### src/rtl/regfile_pkg.sv
// rtl/regfile_pkg.sv - shared constants and encodings for the register file write-port controller
package regfile_pkg;

  localparam int ADDR_W   = 5;
  localparam int DATA_W   = 32;
  localparam int NUM_REGS = 32;

  typedef enum logic {
    CLEAR = 1'b0,
    RUN   = 1'b1
  } state_t;

  typedef enum logic {
    REQ_CORE = 1'b0,
    REQ_AUX  = 1'b1
  } req_id_t;

endpackage

### src/rtl/regfile_wr_ctrl_wr_arb2.sv
// rtl/regfile_wr_ctrl_wr_arb2.sv - two-input write grant; fixed core priority by default
// REGFILE_WR_CTRL_RR_EN selects round-robin with a priority flop.
module wr_arb2
  import regfile_pkg::*;
(
`ifdef REGFILE_WR_CTRL_RR_EN
  input  logic clk,
  input  logic reset,
  input  logic a_valid,
`endif
  input  logic en,
  input  logic c_valid,
  output logic c_gnt,
  output logic a_gnt
);

`ifdef REGFILE_WR_CTRL_RR_EN
  // prio names the requester that wins the next contested cycle
  req_id_t prio;

  always_ff @(posedge clk or negedge reset) begin
    if (!reset) begin
      prio <= REQ_CORE;
    end else if (c_valid && c_gnt) begin
      prio <= REQ_AUX;
    end else if (a_valid && a_gnt) begin
      prio <= REQ_CORE;
    end
  end

  assign c_gnt = en && (!a_valid || (prio == REQ_CORE));
  assign a_gnt = en && (!c_valid || (prio == REQ_AUX));
`else
  assign c_gnt = en;
  assign a_gnt = en && !c_valid;
`endif

endmodule

### src/rtl/regfile_wr_ctrl.sv
// rtl/regfile_wr_ctrl.sv - register file write-port owner: x1..x31 clear sequence, then core/aux writeback
// REGFILE_WR_CTRL_RR_EN selects round-robin arbitration instead of fixed core priority.
module regfile_wr_ctrl #(
  parameter int ADDR_W   = regfile_pkg::ADDR_W,
  parameter int DATA_W   = regfile_pkg::DATA_W,
  parameter int NUM_REGS = regfile_pkg::NUM_REGS
) (
  input  logic              clk,
  input  logic              reset,
  input  logic              clr_req,
  input  logic              c_valid,
  input  logic [ADDR_W-1:0] c_addr,
  input  logic [DATA_W-1:0] c_data,
  output logic              c_ready,
  input  logic              a_valid,
  input  logic [ADDR_W-1:0] a_addr,
  input  logic [DATA_W-1:0] a_data,
  output logic              a_ready,
  output logic              rf_en,
  output logic [ADDR_W-1:0] rf_addr,
  output logic [DATA_W-1:0] rf_data,
  output logic              busy
);
  import regfile_pkg::*;

  localparam logic [ADDR_W-1:0] FIRST_IDX = ADDR_W'(1);
  localparam logic [ADDR_W-1:0] LAST_IDX  = ADDR_W'(NUM_REGS - 1);

  state_t            state, state_nx;
  logic [ADDR_W-1:0] idx, idx_nx;
  logic              rf_en_nx, busy_nx;
  logic [ADDR_W-1:0] rf_addr_nx;
  logic [DATA_W-1:0] rf_data_nx;
  logic              arb_en, c_gnt, a_gnt;

  // clr_req suppresses both grants so the cycle that starts a clear writes nothing
  assign arb_en = (state == RUN) && !clr_req;

  wr_arb2 u_arb (
`ifdef REGFILE_WR_CTRL_RR_EN
    .clk     (clk),
    .reset   (reset),
    .a_valid (a_valid),
`endif
    .en      (arb_en),
    .c_valid (c_valid),
    .c_gnt   (c_gnt),
    .a_gnt   (a_gnt)
  );

  assign c_ready = c_gnt;
  assign a_ready = a_gnt;

  always_ff @(posedge clk or negedge reset) begin
    if (!reset) begin
      state   <= CLEAR;
      idx     <= FIRST_IDX;
      rf_en   <= 1'b0;
      rf_addr <= '0;
      rf_data <= '0;
      busy    <= 1'b1;
    end else begin
      state   <= state_nx;
      idx     <= idx_nx;
      rf_en   <= rf_en_nx;
      rf_addr <= rf_addr_nx;
      rf_data <= rf_data_nx;
      busy    <= busy_nx;
    end
  end

  always_comb begin
    state_nx   = state;
    idx_nx     = idx;
    rf_en_nx   = 1'b0;
    rf_addr_nx = rf_addr;
    rf_data_nx = rf_data;
    busy_nx    = busy;
    case (state)
      CLEAR: begin
        rf_en_nx   = 1'b1;
        rf_addr_nx = idx;
        rf_data_nx = '0;
        idx_nx     = idx + FIRST_IDX;
        if (idx == LAST_IDX) begin
          state_nx = RUN;
          busy_nx  = 1'b0;
        end
      end
      RUN: begin
        if (clr_req) begin
          state_nx = CLEAR;
          idx_nx   = FIRST_IDX;
          busy_nx  = 1'b1;
        end else if (c_valid && c_gnt) begin
          // x0 is hardwired zero: accept the transfer but drop the write
          if (c_addr != '0) begin
            rf_en_nx   = 1'b1;
            rf_addr_nx = c_addr;
            rf_data_nx = c_data;
          end
        end else if (a_valid && a_gnt) begin
          if (a_addr != '0) begin
            rf_en_nx   = 1'b1;
            rf_addr_nx = a_addr;
            rf_data_nx = a_data;
          end
        end
      end
    endcase
  end

endmodule

### config.mk
export PLATFORM = asap7
export DESIGN_NAME = regfile_wr_ctrl
export DESIGN_NICKNAME = d
export VERILOG_FILES = /design/src/rtl/regfile_pkg.sv /design/src/rtl/regfile_wr_ctrl_wr_arb2.sv /design/src/rtl/regfile_wr_ctrl.sv
export SDC_FILE = /design/constraint.sdc
export NUM_CORES = 1
export LEC_CHECK = 0
export BUFFER_PORTS_ARGS = -buffer_cell BUFx2_ASAP7_75t_R
export CAP_MARGIN = 20
export CORE_MARGIN = 1.2
export CORE_UTILIZATION = 47
export CORNER = WC
export CTS_CLUSTER_SIZE = 20
export DETAILED_ROUTE_END_ITERATION = 10
export PLACE_DENSITY = 0.79
export SKIP_LAST_GASP = 1
export SLEW_MARGIN = 20
export SYNTH_ARGS = -nofsm -noshare
export SYNTH_HDL_FRONTEND = slang
export SYNTH_SLANG_ARGS = --single-unit
### constraint.sdc
# times in ps, capacitances in fF
create_clock -name clk -period 470 [get_ports clk]
set_input_delay 47 -clock clk [delete_from_list [all_inputs] [get_ports clk]]
set_output_delay 47 -clock clk [all_outputs]
set_load 2 [all_outputs]
======== Yosys cells after proc, flatten, opt, wreduce, memory -nomap -nowiden ========
Index checks and enable logic that the tools add are counted.
word-level totals
  register bits ........................... 45
  bits in latches ......................... 0
  bits in writable memories ............... 0
  ROM bits ................................ 0
  input bits .............................. 79
  memories ................................ 0
operators by class
  add/sub/neg operators ................... 1
  $mul .................................... 0
  divide/modulo/power cells ............... 0
  magnitude comparators ................... 0
  eq/ne operators ......................... 7
  shift operators ......................... 0
  muxes and demuxes ....................... 26
  bitwise operators ....................... 1
  reduce and logical (&&, ||, !) cells .... 10
operator list
  cell                   number
  $mux W32               5
  $pmux W32 S2           1
  $mux W5                6
  $pmux W5 S2            2
  $reduce_bool A5 Y1     2
  $mux W1                9
  $ne A2 B2 Y1 const B   3
  $ne A3 B1 Y1 const B   2
  $pmux W1 S2            3
  $add A5 B1 Y5 const B  1
  $eq A5 B5 Y1 const B   1
  $logic_and A1 B1 Y1    4
  $reduce_and A4 Y1      1
  $ne A3 B2 Y1 const B   1
  $logic_not A1 Y1       2
  $reduce_and A2 Y1      1
  $not A1 Y1             1

======== Logic depth before layout (Yosys ltp) ========
  word-level depth ........................ 8
  gate-level depth with buffers ........... 8

======== Hierarchy ========
A second synthesis with hierarchy kept.
second synthesis, totals
  cell total of the unflattened synthesis .. 338
  area, all modules ....................... 43.040 sq um
by module, submodules not included
  module           instances  cells an instance  area an instance (sq um)  seq. area each (sq um)
  regfile_wr_ctrl  1          335                42.763                    17.059
  wr_arb2          1          3                  0.277                     0.000

======== Worst setup path before layout ========
OpenSTA, ideal clock, no wires.
  path kind ............................... register to register
  from .................................... register state
  to ...................................... register rf_data[0]
  library setup time ...................... 34.0 ps
  data arrival time ....................... 313.2 ps
  path slack .............................. 122.8 ps
  cell stages (with the launch flop) ...... 8
  period minus slack after synthesis ...... 347.2 ps
  path through ............................ DFFASRHQNx1 > OR2x2 > BUFx6f > INVx5 > AND2x4 > BUFx4f > AO21x1 > OA21x2
between the ends
  cells in the longest elaborated chain, start to end .. 5
  elaborated cells between the ends (all ways) .. 13
ends and longest elaborated chain
  element                                            RTL line                                              text
  from (decl)                                        regfile_wr_ctrl.sv:29                                 state_t state, state_nx;
  from (signal assigned)                             regfile_wr_ctrl.sv:63                                 state <= state_nx;
  $logic_and A1 B1 Y1 (*)                            regfile_wr_ctrl.sv:37                                 assign arb_en = (state == RUN) && !clr_req;
  named net c_ready                                  regfile_wr_ctrl.sv:14                                 output logic c_ready,
  $logic_and A1 B1 Y1 (on tied branches)             regfile_wr_ctrl.sv:95, regfile_wr_ctrl_wr_arb2.sv:35
  $mux W32 or $logic_and A1 B1 Y1 (tied branches)    regfile_wr_ctrl.sv:95, regfile_wr_ctrl.sv:102
  $mux W32 or $ne A3 B1 Y1 (tied branches)           --
  $pmux W32 S2 or $reduce_and A4 Y1 (tied branches)  --
  to (signal assigned)                               regfile_wr_ctrl.sv:67                                 rf_data <= rf_data_nx;
  to (decl)                                          regfile_wr_ctrl.sv:21                                 output logic [DATA_W-1:0] rf_data,
The timed path passes the listed nets; every way through them passes the cells marked *. The select of a mux whose other input is x is not followed.
A chain may end at the register's enable or synchronous reset.

======== Worst setup path after layout ========
  from .................................... register state
  to ...................................... register rf_data[28]
between the ends
  cells in the longest elaborated chain, start to end .. 5
  elaborated cells between the ends (all ways) .. 13
ends and longest elaborated chain
  element                                            RTL line
  $logic_and A1 B1 Y1                                regfile_wr_ctrl.sv:37
  $logic_and A1 B1 Y1 (on tied branches)             regfile_wr_ctrl.sv:95, regfile_wr_ctrl_wr_arb2.sv:35
  $mux W32 or $logic_and A1 B1 Y1 (tied branches)    regfile_wr_ctrl.sv:95, regfile_wr_ctrl.sv:102
  $mux W32 or $ne A3 B1 Y1 (tied branches)           --
  $pmux W32 S2 or $reduce_and A4 Y1 (tied branches)  --
Several ways; a longest one is shown, not always the timed one. The select of a mux whose other input is x is not followed.

==> metrics.md <==
| Metric | Value |
|---|---|
| 1st-iter DRT viols | 99 |
| HPWL after DPL | between 700 and 800 um |
| Cell area after synthesis | roughly 43 um^2 |
| Setup TNS Final | 0 ps |
| Share of layout cells above drive strength 1 | 0.544 |
| GPL Wtd Cong | 0.549 |
| Worst Reg2Reg Path Length in Cells | 6 |
| Area Overhead vs Synth | 24.9% |
| Fin crit share | 0.882 |
| Post-DR wirelength/cell | between 1.5 and 2 um |
| Hold Vio Cnt, Final | 0 |
| Avg Vias per Cell | 6.70 |
| CP arrival | 492 ps |
| Min Hold Slack | between 10 and 15 ps |
| Slew margin rel. | 0.323 |
| Worst Path Max Fanout | 47 |
| Placed insts | 520 |
| Power Density | 6680 nW/um^2 |
| Design Area, Final | between 50 and 60 um^2 |
| Synth warn | 1 |
| Reg clk slew, reported paths | 60 ps |
| Seq/Total Area, Yosys | 0.400 |
| Synth top area share | 0.400 |
| Flops & latches, synth | 45 |
| Overall routing resource usage | 0.0884 |
| Area leader, netlist | DFFASRHQNx1 |
| Die Area | 142 um^2 |
| Post-route minimum period | 415 ps |
| ANT cells | 0 |
| Slew @ Worst Pin | approximately 220 ps |
| NumNets Final | roughly 540 |
| Largest vdd supply drop | 2.28 mV |
| Synth area leaders | DFFASRHQNx1 (40%), OA21x2 (9.1%), OA211x2 (9.0%) |
| Vias in the first global route | around 3400 |
| Post-synth top cells | DFFASRHQNx1 (45), AO21x1 (39), OA21x2 (38) |
| Post-DRT Antenna Nets | 0 |
| Worst Hold Depth | 4 |
| Largest net degree at the start of global routing | 48 |
| Clock Latency Late Sink | around 81 ps |
| Ys flop type | DFFASRHQNx1 |
| Fin. max-slew vios | 0 |
| RSZ-0062 raised after global routing | no |
| Fmax | between 2 and 2.5 GHz |
| Core Area | around 87 um^2 |
| Clock Skews | approximately 9 ps |
| Critical Path End Type | flop |
| CTS Sinks | 45 |
| Unique masters post-synth | 30 |
| # setup viols final | 0 |
| Initial Util | 0.492 |
| Placement Cell Area | 52.3 um^2 |
| Most numerous cell in the Yosys netlist | DFFASRHQNx1 |
| Setup Crit Path Kind | flop to flop |
| I/O pin count | between 100 and 150 |
| Post-CTS setup buffers | 0 |
| Dpl ws | between 60 and 70 ps |
| Leakage Power | 652 nW |
| DR pass1 iterations | 4 |
| Die Ht | ~12 um |
| H-Tree Depth | 2 |
| Asr flop ratio synth | 1.00 |
| DRC | 0 |
| Post-route setup slack | between 50 and 60 ps |
| Die extent in x | ~12 um |
| Clk buf depth | 2 |
| Worst path required time | about 550 ps |
| Num rows | 34 |
| Layout fillers | between 500 and 600 |
| Clock root cell | BUFx2 |
| First-pass GRT wire length | between 1500 and 2000 um |
| Clock buffer count from CTS | 5 |
| Non-Filler Instances | 529 |
| IO Port Bufs | roughly 120 |
| CP Launch Type | flop |
| Remaining Overflow, GRT | 0 |
| Cells after Synth | between 300 and 400 |
| Post-cts resize count | 0 |
| Hold crit path type | input pin to flop |
| Total Wirelength | just over 1000 um |
| Outcome | finished clean |
| Vias | between 3000 and 4000 |
| MaxCap Viol Count | 0 |
| Mapped Avg Cell Area | roughly 0.14 um^2 |
| TritonCTS clock tree | built |
==> state kept, by name, summed over array words and instances (netlist names) <==
register and cells:
rf_addr 5, state 1, rf_en 1, rf_data 32, busy 1, idx 5
==> metal layers <==
metal	GRT usage	wire length (um)	vias to the layer above
M1	-	-	1356
M7	0	0	-
M3	0.175	464	292
M4	0.0340	151	60
M5	0.0345	65	0
M6	0	0	0
M2	0.189	327	1836
==> cell usage in the layout (no fill, tap or decap), types with 2 or more instances in the layout <==
cell / count
INVx1: 26
OAI21x1: 9
AO31x2: 3
BUFx2: 131
OR4x2: 5
INVx2: 23
BUFx8: 2
TIEHIx1: 45
OR3x1: 5
AO21x1: 39
BUFx3: 5
DFFASRHQNx1: 45
OR5x1: 2
OA21x2: 38
OA211x2: 33
AND2x2: 4
OR4x1: 33
==> where the power goes <==
group | switching [mW] | total [mW] | internal [mW]
combinational | 0.0847 | 0.177 | 0.0918
clock | 0.0272 | 0.0540 | 0.0267
sequential | 0.0152 | 0.125 | 0.110
==> layout make-up <==
| cell class | count | area (um^2) | area share |
|---|---|---|---|
| clock buffers | 8 | 0.919 | 0.0172 |
| inverters | 50 | 2.58 | 0.0484 |
| multi-input cells | 181 | 19.0 | 0.357 |
| flip-flops and latches | 45 | 17.1 | 0.320 |
| well taps | 68 | 1.98 | 0.0372 |
| tie cells | 45 | 1.97 | 0.0369 |
| repair buffers | 132 | 9.77 | 0.183 |
==> stage by stage <==
step                power (mW)   util
floorplan                0.263      -
global placement         0.303  0.603
detailed placement       0.305  0.603
CTS                      0.358  0.614
global route             0.371  0.614
finish                   0.356  0.614
==> path summary, 6_finish.rpt <==
kind                            start  slack, ps           to
setup / recovery                state         55  rf_data[28]
hold / removal              a_addr[3]         13   rf_addr[3]
setup reg to reg                state         55  rf_data[28]
hold reg to reg            rf_addr[1]         98   rf_addr[1]
max in group asynchronous       reset        309   rf_data[6]
min in group asynchronous       reset         15  rf_data[22]
==> logic make-up after synthesis <==
kind of cell | Yosys count | share of synthesized area
and+or+nand+nor | 56 | 0.135
other | 1 | 0.00103
AOI/OAI and AO/OA | 125 | 0.311
buffers and inverters | 84 | 0.153
DFF | 45 | 0.400
==> worst max-delay path: stages, from the launching register on <==
cell and delay [ps]:
DFFASRHQNx1 104, BUFx6f 62, INVx2 24, BUFx2 61, OA211x2 76, AO21x1 36
OA21x2 37
==> timing repair <==
action | 4_1_cts | 5_1_grt
setup endpoints to repair | 0 | 0
hold buffers | 1 | 0
endpoints found under the hold margin | 27 | 0
(Power assumes the default switching activity.)
